[src/rtl/fetch_pkg.sv]
// Shared fetch-stage types and constants.
// Used by fetch_stage and, with FETCH_PERF_EN, its perf counters.
package fetch_pkg;

    localparam int DEFAULT_ADDR_W = 9;

    localparam logic [31:0] NOP_INSTR = 32'h0000_0013;

    typedef enum logic {
        EMPTY  = 1'b0,
        STREAM = 1'b1
    } fetch_state_e;

    typedef struct packed {
        logic        valid;
        logic [31:0] instr;
    } if_id_t;

endpackage

[src/rtl/sat_counter.sv]
// 16-bit saturating event counter with increment enable.
// Instantiated by fetch_stage when FETCH_PERF_EN is defined.
module sat_counter (
    input  logic        clk,
    input  logic        reset,
    input  logic        inc,
    output logic [15:0] count
);

    always_ff @(posedge clk or posedge reset) begin
        if (reset) begin
            count <= '0;
        end else if (inc && (count != 16'hFFFF)) begin
            count <= count + 16'd1;
        end
    end

endmodule

[src/rtl/fetch_stage.sv]
// Instruction fetch: PC, sync-read imem address, IF/ID register.
// Optional FETCH_PERF_EN adds fetch_cnt / bubble_cnt outputs.
module fetch_stage
    import fetch_pkg::*;
#(
    parameter int                ADDR_W   = DEFAULT_ADDR_W,
    parameter logic [ADDR_W-1:0] RESET_PC = '0
) (
    input  logic              clk,
    input  logic              reset,
    input  logic              stall,
    input  logic              redirect,
    input  logic [ADDR_W-1:0] redirect_target,
    output logic [ADDR_W-1:0] imem_addr,
    input  logic [31:0]       imem_rdata,
    output logic [31:0]       ifid_instr,
    output logic [ADDR_W-1:0] ifid_pc,
    output logic              ifid_valid
`ifdef FETCH_PERF_EN
    ,
    output logic [15:0]       fetch_cnt,
    output logic [15:0]       bubble_cnt
`endif
);

    fetch_state_e      state_q, state_d;
    logic [ADDR_W-1:0] pc_q, pc_d;
    logic [ADDR_W-1:0] infl_q, infl_d;
    logic [ADDR_W-1:0] ifid_pc_q, ifid_pc_d;
    if_id_t            ifid_q, ifid_d;
    logic              load_valid;
    logic              load_bubble;

    // Re-issuing the in-flight address keeps imem_rdata stable while stalled
    assign imem_addr  = stall ? infl_q : pc_q;
    assign ifid_instr = ifid_q.instr;
    assign ifid_valid = ifid_q.valid;
    assign ifid_pc    = ifid_pc_q;

    always_ff @(posedge clk or posedge reset) begin
        if (reset) begin
            state_q   <= EMPTY;
            pc_q      <= RESET_PC;
            infl_q    <= '0;
            ifid_pc_q <= '0;
            ifid_q    <= '{valid: 1'b0, instr: NOP_INSTR};
        end else begin
            state_q   <= state_d;
            pc_q      <= pc_d;
            infl_q    <= infl_d;
            ifid_pc_q <= ifid_pc_d;
            ifid_q    <= ifid_d;
        end
    end

    always_comb begin
        state_d     = state_q;
        pc_d        = pc_q;
        infl_d      = infl_q;
        ifid_pc_d   = ifid_pc_q;
        ifid_d      = ifid_q;
        load_valid  = 1'b0;
        load_bubble = 1'b0;
        priority case (1'b1)
            redirect: begin
                pc_d        = redirect_target;
                state_d     = EMPTY;
                ifid_d      = '{valid: 1'b0, instr: NOP_INSTR};
                load_bubble = 1'b1;
            end
            stall: begin
            end
            default: begin
                ifid_d.valid = (state_q == STREAM);
                ifid_d.instr = (state_q == STREAM) ? imem_rdata : NOP_INSTR;
                ifid_pc_d    = infl_q;
                infl_d       = pc_q;
                pc_d         = ADDR_W'(pc_q + 1'b1);
                state_d      = STREAM;
                load_valid   = (state_q == STREAM);
                load_bubble  = (state_q != STREAM);
            end
        endcase
    end

`ifdef FETCH_PERF_EN
    sat_counter u_fetch_cnt (
        .clk   (clk),
        .reset (reset),
        .inc   (load_valid),
        .count (fetch_cnt)
    );

    sat_counter u_bubble_cnt (
        .clk   (clk),
        .reset (reset),
        .inc   (load_bubble),
        .count (bubble_cnt)
    );
`else
    logic unused_perf;
    assign unused_perf = load_valid ^ load_bubble;
`endif

endmodule
[config.mk]
export PLATFORM = asap7
export DESIGN_NAME = fetch_stage
export DESIGN_NICKNAME = d
export VERILOG_FILES = /design/src/rtl/fetch_pkg.sv /design/src/rtl/sat_counter.sv /design/src/rtl/fetch_stage.sv
export SDC_FILE = /design/constraint.sdc
export NUM_CORES = 1
export LEC_CHECK = 0
export ABC_AREA = 0
export BUFFER_PORTS_ARGS = -buffer_cell BUFx2_ASAP7_75t_R
export CAP_MARGIN = 20
export CORE_MARGIN = 1
export CORE_UTILIZATION = 25
export CORNER = TC
export DETAILED_ROUTE_END_ITERATION = 16
export SLEW_MARGIN = 10
export SYNTH_ARGS = -nofsm -noshare
export SYNTH_HDL_FRONTEND = slang
export SYNTH_SLANG_ARGS = --single-unit
export TNS_END_PERCENT = 100
[constraint.sdc]
# times in ps, capacitances in fF
create_clock -name clk -period 353 [get_ports clk]
set_clock_uncertainty 5 [all_clocks]
set_input_delay 70.6 -clock clk [delete_from_list [all_inputs] [get_ports clk]]
set_output_delay 70.6 -clock clk [all_outputs]
set_load 0.5 [all_outputs]
==> impl_summary.txt, run 1 <==
----------------------------------------------------
[Floorplan]
  Chip width ... 14.6 µm
  Std cell rows ... 46
  Placeable core region ... 156 µm²
  Die ar. ... 214 µm²
  Io pins ... 96
  Vertical extent of the die ... 14.6 µm
  Starting density of the core ... 25.6%

[Hold path]
  Hold crit path type ... in -> reg

[Logic synthesis]
  Seq/Total Area, Yosys ... 57.9%
  Number of standard cells after synthesis ... 261
  Compound-Gate Fraction of Synth Area ... 20.1%
  Simple-gate share of the synthesized area ... 10.4%
  Average cell area after synthesis ... 0.153 µm²
  Arithmetic-cell share of the synthesized area counting full adders, half adders and majority gates ... 0%
  Flip-flop cell with the highest count after synthesis ... DFFASRHQNx1
  Fraction of synthesized cell area in xor and xnor cells ... 2.04%
  Synth Register Bits ... 61
  Share of async-settable or async-resettable flops after synthesis ... 100%
  Number of distinct library cell variants in the gate-level netlist after synthesis ... 24
  Main combinational cell family by area after synthesis ... compound AO/OA/AOI/OAI gates
  Yosys warns ... 1
  Summed instance area of the synthesized netlist ... 40.0 µm²

[Timing]
  Period minus WS final ... 286 ps
  RSZ-0062 raised after global routing ... no
  Final number of setup-violating endpoints ... 0
  Worst slew margin relative to its limit ... 54.3%
  Slew of the pin with the lowest slew margin ... 146 ps
  Maximum clock frequency ... 3.49 GHz
  Number of hold violations in the final report ... 0
  Final cycle utilization of the critical path ... 81.1%
  Minimum setup slack in the final design ... 66.7 ps
  Final Max Tran Viols ... 0
  Setup_tns ... 0 ps

[CTS]
  TritonCTS clock tree ... done
  Clock-pin slew on the worst setup and hold paths ... 20 ps
  Later-pin clock latency in the skew report ... 61 ps
  Post-CTS setup repair buffer count ... 0
  Sinks on the clock net ... 61
  Maximum buffer depth of the clock tree ... 2
  Clock Root Buffer ... BUFx4
  Resized Gates After CTS ... 0
  Total of hold buffers inserted after clock tree synthesis ... 0
  Number of CTS-inserted buffers ... 9
  CTS H-tree depth ... 3

[Cells and area]
  Number of fill cells in the layout ... 758
  # diodes ... 0
  Number of nets in the layout ... 463
  Fraction of final layout cells with drive strength greater than 1 ... 38.1%
  Area overhead of the layout relative to synthesis ... 34.4%

[Drt]
  Total length of routed M4 wires ... 95 µm
  M3 routed wirelength ... 387 µm
  Drt wl/cell ... 1.69 µm
  Router iterations before antenna repair ... 3
  Number of vias in the routed layout ... 2941
  Residual DRC ... 0
  M2 Wirelength ... 330 µm
  Routed Wire Length ... 871 µm
  Via density per instance ... 5.71
  Antenna-violating nets left ... 0
  Detailed router's first-iteration violation count ... 22

[Global routing]
  Global-route usage over all layers ... 5.20%
  Largest net degree at the start of global routing ... 40
  First-pass GRT wire length ... 1.38 mm
  Overflow left after global routing ... 0
  Via count of the first global-routing pass ... 2908

[Setup path]
  Endpoint of the lowest-slack register-to-register path ... pc_q[6]$_DFFE_PP0P_
  Capture point of the critical path ... imem_addr[0]
  Critical-path maximum fanout ... 6
  Slowest cell on crit path ... DFFASRHQNx1
  Type of destination of the critical path ... primary output
  Required time of the worst setup path ... 277 ps
  CP startpoint ... pc_q[0]$_DFFE_PP0P_
  Crit path cell chain ... INVx1, OA21x2, BUFx2
  Launch point of the worst reg-to-reg path ... pc_q[0]$_DFFE_PP0P_
  Worst Reg2Reg Path Length in Cells ... 4
  Signal arrival time at the worst endpoint ... 211 ps
  Worst Setup Start Kind ... flip-flop
  Crit-path max cell delay ... 82 ps
  Category of the most critical setup path ... reg -> out
  Flop2flop setup slack ... 111 ps

[Pwr]
  Power Dens Cells ... 8400 mW/mm²
  Static Leak ... 35.2 nW
  Worst vdd rail ir drop ... 1800 µV

[Placement]
  IO Port Bufs ... 95
  Weighted congestion at the end of routability-driven global placement ... 0.548
  Setup slack after placement ... 70.4 ps
  Total half-perimeter wirelength after legalization and detailed placement ... 639 µm

[Status]
  Status ... complete, no violations

[Run]
  Max-cap viol count ... 0

----------------------------------------------------
[worst min path at each step]
stage	end	depth (start not counted)	startpoint	slack, ps
final	ifid_instr[19]$_DFFE_PP0P_	2	imem_rdata[19]	21
after global routing	ifid_instr[19]$_DFFE_PP0P_	2	imem_rdata[19]	14
after CTS	ifid_instr[24]$_DFFE_PP0P_	2	imem_rdata[24]	17
after detailed placement	ifid_instr[0]$_DFFE_PP1P_	1	ifid_instr[0]$_DFFE_PP1P_	53
after global placement	ifid_instr[0]$_DFFE_PP1P_	1	ifid_instr[0]$_DFFE_PP1P_	52
after floorplan	ifid_instr[0]$_DFFE_PP1P_	1	ifid_instr[0]$_DFFE_PP1P_	50
[final cells by class]
class / instances / area [µm²] / area share (%)
clock buffer: 15 / 1.98 / 3.69
clock inverter: 1 / 0.0729 / 0.136
inverter: 56 / 2.46 / 4.59
multi-input combinational: 126 / 13.0 / 24.2
sequential: 61 / 23.1 / 43.1
tap: 92 / 2.68 / 5.00
tie: 61 / 2.67 / 4.97
timing repair buffer: 103 / 7.68 / 14.3
[critical path: cells and delay by family, from the launching register on]
kind	cells	cell delay, ps
buffers and inverters	2	41
DFF	1	82
AOI/OAI and AO/OA	1	26
[per-stage QoR]
stage | util, % | hold WS, ps | total power, mW | cells | area (µm²)
final | 34.4 | 21.2 | 0.451 | 515 | 53.7
after CTS | 34.4 | 17.3 | 0.456 | 515 | 53.7
after global routing | 34.4 | 14.1 | 0.469 | 515 | 53.7
after detailed placement | 33.0 | 52.7 | 0.277 | 499 | 51.6
after global placement | 33.0 | 52.0 | 0.276 | 499 | 51.6
after floorplan | - | 50.2 | 0.247 | 321 | 42.6
[cell usage after synthesis, types with 2 or more instances]
master | instances | share of area [%]
AND3x1 | 3 | 0.66
AO21x1 | 9 | 2.0
AO32x1 | 29 | 8.5
OR4x1 | 2 | 0.51
XNOR2x2 | 3 | 1.2
AOI22x1 | 3 | 1.1
NOR2x1 | 2 | 0.44
OA21x2 | 28 | 7.2
AND2x2 | 6 | 1.3
OR3x1 | 3 | 0.66
OAI21x1 | 3 | 0.88
BUFx2 | 15 | 2.7
DFFASRHQNx1 | 61 | 58
NAND2x1 | 28 | 6.1
OR2x2 | 2 | 0.44
INVx1 | 56 | 6.1
[sequential cells by signal, summed over array words and instances (netlist names)]
register / cells
pc_q: 9
infl_q: 9
ifid_instr: 32
state_q: 1
ifid_pc: 9
ifid_valid: 1
[placed cells by master (no fill, tap or decap), types with 3 or more instances in the layout]
master       netlist  routed
OR3x1              3       3
AND3x1             3       3
OAI21x1            3       3
AOI22x1            3       3
BUFx4              0       9
BUFx3              1       7
XNOR2x2            3       3
AND2x2             6       6
TIEHIx1            1      61
BUFx2             15      96
AO21x1             9       9
NAND2x1           28      28
AO32x1            29      29
DFFASRHQNx1       61      61
INVx1             56      55
OA21x2            28      28
BUFx10             0       4
[kinds of logic (layout without fill, tap and decap cells)]
| group | count (synthesis) | in the layout |
|---|---|---|
| flops | 61 | 61 |
| compound gates | 74 | 74 |
| simple gates | 47 | 47 |
| other cells | 1 | 61 |
| xor+xnor | 5 | 5 |
| buf+inv | 73 | 175 |
[routing by layer]
metal | share of wire [%] | vias to the layer above | global-route usage (%)
M7 | 0 | - | 0
M6 | 0 | 0 | 0
M5 | 6.5 | 0 | 3.06
M4 | 11 | 57 | 2.92
M3 | 44 | 164 | 9.28
M2 | 38 | 1608 | 10.6
M1 | - | 1112 | -
[where the power goes]
group	switching, mW	total [mW]	internal (mW)
Sequential	0.0129	0.183	0.170
Combinational	0.0414	0.0886	0.0473
Clock	0.0734	0.179	0.106
Total	0.128	0.451	0.323
Note: power is estimated with default switching activity, not from simulation.
==> run 2: changes to the inputs <==
==> constraint.sdc (replaced) <==
# times in ps, capacitances in fF
create_clock -name clk -period 260 [get_ports clk]
set_clock_uncertainty 5 [all_clocks]
set_input_delay 52 -clock clk [delete_from_list [all_inputs] [get_ports clk]]
set_output_delay 52 -clock clk [all_outputs]
set_load 0.5 [all_outputs]
==> impl_summary.txt, run 2 (synthesis gave the netlist of run 1 again) <==
----------------------------------------------------
[CTS]
  CTS H-tree depth ... 3 (unchanged)
  Sinks on the clock net ... 61 (unchanged)
  TritonCTS clock tree ... done
  Later-pin clock latency in the skew report ... 61 ps (about the same)
  Maximum buffer depth of the clock tree ... 2 (unchanged)
  Clock-pin slew on the worst setup and hold paths ... 20 ps (about the same)
  Number of CTS-inserted buffers ... 9 (unchanged)
  Clock Root Buffer ... BUFx4

[Timing]
  RSZ-0062 raised after global routing ... yes
  Final number of setup-violating endpoints ... 0 (unchanged)
  Maximum clock frequency ... 3.99 GHz
  Number of hold violations in the final report ... 0 (unchanged)
  Period minus WS final ... 251 ps
  Min Hold Slack ... 6.42 ps (-14.8 ps)
  Final Max Tran Viols ... 0 (unchanged)
  Slew of the pin with the lowest slew margin ... 100 ps (-45.9 ps)
  Setup_tns ... 0 ps (unchanged)
  Worst slew margin relative to its limit ... 68.7% (+14 points)
  Final cycle utilization of the critical path ... 96.4%

[Global routing]
  Largest net degree at the start of global routing ... 32 (-20%)
  Global-route usage over all layers ... 5.49% (+0.28 points)
  First-pass GRT wire length ... 1.46 mm (+5.6%)
  Via count of the first global-routing pass ... 3052 (+5.0%)
  Overflow left after global routing ... 0 (unchanged)

[Cells and area]
  Number of nets in the layout ... 523 (+13%)
  Max reg flops ... 32 (unchanged)
  Leading cell types in the layout, fill and taps excluded ... BUFx2 (130), DFFASRHQNx1 (61), TIEHIx1 (61)
  Utilization of the core after routing ... 37.3% (+2.9 points)
  Fraction of final layout cells with drive strength greater than 1 ... 46.1% (+8.0 points)
  Number of fill cells in the layout ... 781 (+3.0%)
  Area overhead of the layout relative to synthesis ... 45.7%
  Most common cell after layout, fill and taps aside ... BUFx2
  # diodes ... 0 (unchanged)

[Placement]
  Total half-perimeter wirelength after legalization and detailed placement ... 681 µm (+6.5%)
  IO Port Bufs ... 95 (unchanged)
  Weighted congestion at the end of routability-driven global placement ... 0.533 (-2.6%)

[Floorplan]
  Starting density of the core ... 25.6% (unchanged)
  Vertical extent of the die ... 14.6 µm (unchanged)
  Die ar. ... 214 µm² (unchanged)
  Std cell rows ... 46 (unchanged)
  Io pins ... 96 (unchanged)
  Chip width ... 14.6 µm (unchanged)
  Placeable core region ... 156 µm² (unchanged)

[Setup path]
  Signal arrival time at the worst endpoint ... 194 ps (-17 ps)
  Flop2flop setup slack ... 15 ps (-96 ps)
  Type of destination of the critical path ... primary output
  Worst Setup Start Kind ... flip-flop
  Required time of the worst setup path ... 203 ps (-74 ps)
  Category of the most critical setup path ... reg -> out
  Worst Reg2Reg Path Length in Cells ... 5 (+1)
  Critical-path maximum fanout ... 3 (-3)

[Drt]
  Residual DRC ... 0 (unchanged)
  M3 routed wirelength ... 436 µm (+13%)
  Number of vias in the routed layout ... 3230 (+9.8%)
  Drt wl/cell ... 1.64 µm (-3.3%)
  Detailed router's first-iteration violation count ... 57 (+160%)
  Router iterations before antenna repair ... 4 (+1)
  Antenna-violating nets left ... 0 (unchanged)
  M2 Wirelength ... 336 µm (+1.8%)
  Via density per instance ... 5.63 (-1.5%)
  Routed Wire Length ... 939 µm (+7.8%)
  Total length of routed M4 wires ... 102 µm (+7.4%)

[Pwr]
  Total power consumption of the routed design ... 0.618 mW (+37%)
  Power Dens Cells ... 10600 mW/mm² (+26%)
  Static Leak ... 40.1 nW (+14%)
  Worst vdd rail ir drop ... 2520 µV (+40%)

[Hold path]
  Hold crit path type ... in -> reg
  Cell depth of the worst hold path ... 2 (unchanged)

[Status]
  Status ... complete, no violations

[Run]
  Max-cap viol count ... 0 (unchanged)

----------------------------------------------------
run 2: changes by cell type in the layout (fill, tap and decap cells not counted), sizes merged:
cell	previous run	this run
INV	57	56
BUF	118	178
run 2: layout make-up:
class                   count  area (µm²)  share of cell area, %
well taps                  92        2.68                   4.61
repair buffers            163        12.5                   21.4
flip-flops and latches     61        23.1                   39.7
tie cells                  61        2.67                   4.58
multi-input cells         126        13.0                   22.4
inverters                  56        2.49                   4.28
clock buffers              15        1.79                   3.08
run 2: worst max-delay path, cell delays in order, from the launching register on:
cell and delay (ps):
DFFASRHQNx1 70, NAND2x1 21, OA21x2 24, BUFx2 18
run 2: final timing paths:
path | start | end
setup / recovery | infl_q[0]$_DFFE_PP0N_ | imem_addr[0]
hold / removal | redirect_target[1] | pc_q[1]$_DFFE_PP0P_
setup reg to reg | pc_q[4]$_DFFE_PP0P_ | pc_q[8]$_DFFE_PP0P_
hold reg to reg | ifid_instr[4]$_DFFE_PP1P_ | ifid_instr[4]$_DFFE_PP1P_
max in group asynchronous | reset | ifid_pc[8]$_DFFE_PP0P_
min in group asynchronous | reset | ifid_instr[6]$_DFFE_PP0P_
run 2: power by group:
| part | total [mW] | internal [mW] | switching (mW) | leakage (nW) |
|---|---|---|---|---|
| clock | 0.218 | 0.124 | 0.0943 | 2.23 |
| combinational | 0.156 | 0.0875 | 0.0688 | 27.8 |
| sequential | 0.244 | 0.231 | 0.0128 | 10.1 |
| total | 0.618 | 0.442 | 0.176 | 40.1 |
run 2: metal layers:
metal  up-vias  part of all wire [%]  track usage [%]
M1        1231                     -                -
M2        1744                    36             11.1
M3         194                    46             10.0
M4          61                    11             2.94
M5           0                   6.7             3.14
M6           0                     0                0
M7           -                     0                0
run 2: stage by stage:
stage               instance area [µm²]  std cells  worst slack, ps
floorplan                          42.6        321             33.9
global placement                   52.1        504             19.2
detailed placement                 52.1        504             16.9
CTS                                55.0        533            0.248
global route                       58.2        574            -2.74
finish                             58.2        574             9.32
run 2: repair_timing:
action	CTS	global route
endpoints found under the setup margin	6	7
setup buffers	8	12
pin swaps	0	3
cloned	0	0
hold endpoints to repair	11	31
hold buffers	6	29
gates resized for setup	0	4
==> run 3: changes to the inputs <==
==> constraint.sdc (replaced) <==
# times in ps, capacitances in fF
create_clock -name clk -period 260 [get_ports clk]
set_clock_uncertainty 5 [all_clocks]
set_input_delay 78 -clock clk [delete_from_list [all_inputs] [get_ports clk]]
set_output_delay 78 -clock clk [all_outputs]
set_load 0.5 [all_outputs]
==> impl_summary.txt, run 3 (synthesis gave the netlist of run 1 again) <==
----------------------------------------------------
[Floorplan]
  Placeable core region ... 156 µm² (unchanged)
  Starting density of the core ... 25.6% (unchanged)
  Std cell rows ... 46 (unchanged)
  Io pins ... 96 (unchanged)
  Vertical extent of the die ... 14.6 µm (unchanged)
  Chip width ... 14.6 µm (unchanged)
  Die ar. ... 214 µm² (unchanged)

[CTS]
  Sinks on the clock net ... 61 (unchanged)
  TritonCTS clock tree ... done
  Clock Root Buffer ... BUFx4
  Maximum buffer depth of the clock tree ... 2 (unchanged)
  Number of CTS-inserted buffers ... 9 (unchanged)
  Later-pin clock latency in the skew report ... 61 ps (about the same)
  Clock-pin slew on the worst setup and hold paths ... 19 ps (about the same)
  CTS H-tree depth ... 3 (unchanged)

[Timing]
  Worst slew margin relative to its limit ... 67.8% (-0.85 points)
  Final cycle utilization of the critical path ... 103% (+6.5 points)
  Final Max Tran Viols ... 0 (unchanged)
  Maximum clock frequency ... 3.74 GHz (-6.3%)
  Minimum setup slack in the final design ... -7.53 ps (-16.9 ps)
  Min Hold Slack ... 25.5 ps (+19.1 ps)
  Period minus WS final ... 268 ps (+16.9 ps)
  Number of hold violations in the final report ... 0 (unchanged)
  RSZ-0062 raised after global routing ... yes
  Final number of setup-violating endpoints ... 9 (+9)
  Slew of the pin with the lowest slew margin ... 103 ps (+2.73 ps)

[Setup path]
  Type of destination of the critical path ... primary output
  Signal arrival time at the worst endpoint ... 185 ps (-9 ps)
  Category of the most critical setup path ... in -> out
  Critical-path maximum fanout ... 9 (+6)
  Required time of the worst setup path ... 177 ps (-26 ps)
  Worst Setup Start Kind ... primary input
  Flop2flop setup slack ... 3 ps (-11 ps)

[Placement]
  Weighted congestion at the end of routability-driven global placement ... 0.533 (about the same)
  Placed cell area ... 52.4 µm² (+0.62%)
  Cell Count Post-Placement ... 505 (+0.20%)
  IO Port Bufs ... 95 (unchanged)
  Total half-perimeter wirelength after legalization and detailed placement ... 687 µm (+0.90%)

[Pwr]
  Sequential share of power ... 43.3% (+3.9 points)
  Total power consumption of the routed design ... 0.559 mW (-9.5%)
  Power Dens Cells ... 10000 mW/mm² (-5.7%)
  Switching Fraction ... 30.4% (+1.9 points)
  Switching power of the nets ... 0.170 mW (-3.5%)
  Clock network power share ... 29.0% (-6.3 points)
  Int Power ... 0.389 mW (-12%)
  Worst vdd rail ir drop ... 1960 µV (-22%)
  Power share of the combinational group ... 27.7% (+2.4 points)
  Static Leak ... 38.1 nW (-5.0%)

[Status]
  Violated checks ... setup timing
  Status ... finished with violations

[Drt]
  Number of vias in the routed layout ... 3140 (-2.8%)
  Detailed router's first-iteration violation count ... 55 (-3.5%)
  Via density per instance ... 5.79 (+3.0%)
  Router iterations before antenna repair ... 2 (-2)
  Antenna-violating nets left ... 0 (unchanged)
  Residual DRC ... 0 (unchanged)
  Drt wl/cell ... 1.72 µm (+5.3%)
  Routed Wire Length ... 934 µm (-0.53%)

[Cells and area]
  # diodes ... 0 (unchanged)
  Fraction of final layout cells with drive strength greater than 1 ... 42.7% (-3.4 points)
  Leading cell types in the layout, fill and taps excluded ... BUFx2 (90), DFFASRHQNx1 (61), TIEHIx1 (61)
  Post-route cell area ... 55.9 µm² (-4.0%)
  Number of nets in the layout ... 494 (-5.5%)
  Max reg flops ... 32 (unchanged)
  Number of fill cells in the layout ... 784 (+0.38%)
  Area overhead of the layout relative to synthesis ... 39.9%
  Most common cell after layout, fill and taps aside ... BUFx2
  Non-filler instance count after layout ... 542 (-5.6%)

[Global routing]
  Global-route usage over all layers ... 5.68% (+0.19 points)
  Overflow left after global routing ... 0 (unchanged)
  Largest net degree at the start of global routing ... 34 (+6.3%)
  First-pass GRT wire length ... 1.52 mm (+4.3%)
  Via count of the first global-routing pass ... 3146 (+3.1%)

[Run]
  Max-cap viol count ... 0 (unchanged)

[Hold path]
  Hold crit path type ... in -> reg

----------------------------------------------------
==> run 3: power by group through the flow <==
stage | Clock (mW) | Sequential [mW] | Combinational (mW)
after floorplan | 0 | 0.252 | 0.0831
after global placement | 0 | 0.254 | 0.124
after detailed placement | 0 | 0.255 | 0.125
after CTS | 0.166 | 0.243 | 0.152
after global routing | 0.176 | 0.244 | 0.165
final | 0.162 | 0.242 | 0.155
==> run 3: path summary, 6_finish.rpt <==
| path | start | endpoint | cells past startpoint |
|---|---|---|---|
| worst max-delay path | stall | imem_addr[6] | 4 |
| worst min-delay path | redirect | state_q$_DFFE_PP0P_ | 2 |
| worst max register to register | pc_q[5]$_DFFE_PP0P_ | pc_q[8]$_DFFE_PP0P_ | 6 |
| worst min register to register | ifid_instr[4]$_DFFE_PP1P_ | ifid_instr[4]$_DFFE_PP1P_ | 1 |
| max in group asynchronous | reset | ifid_pc[5]$_DFFE_PP0P_ | 3 |
| min in group asynchronous | reset | ifid_valid$_DFFE_PP0P_ | 2 |
==> run 3: worst max-delay path, cell delays in order <==
cell,delay [ps]
BUFx2,23
BUFx2,34
OA21x2,31
BUFx3,17
==> run 3: timing repair <==
item / 4_1_cts / 5_1_grt
hold buffers: 0 / 0
gates resized for setup: 12 / 1
pin swaps: 9 / 2
endpoints found under the setup margin: 9 / 9
setup buffers: 19 / 5
cloned: 1 / 0
==> run 3: metal layers <==
metal / share of wire, % / routed length (µm) / GRT usage, %
M7: 0 / 0 / 0
M6: 0 / 0 / 0
M5: 6.2 / 58 / 3.08
M4: 12 / 116 / 3.02
M3: 45 / 416 / 10.2
M2: 37 / 342 / 11.9
==> run 3: through the flow <==
stage	worst slack [ps]	TNS, ps	util, %
2_1_floorplan	0.204	0	-
4_1_cts	-9.43	-72.4	35.5
6_report	-7.53	-60.8	35.8
3_5_place_dp	-13.9	-215	33.5
5_1_grt	-17.3	-136	35.8
3_3_place_gp	-12.5	-199	33.5
==> run 3: final cells by class <==
class,count,area (µm²),share of cell area [%]
Clock buffer,12,1.14,2.03
Inverter,56,2.52,4.51
Timing Repair Buffer,134,10.7,19.2
Multi-Input combinational cell,126,13.0,23.3
Tie cell,61,2.67,4.77
Sequential cell,61,23.1,41.4
Tap cell,92,2.68,4.80
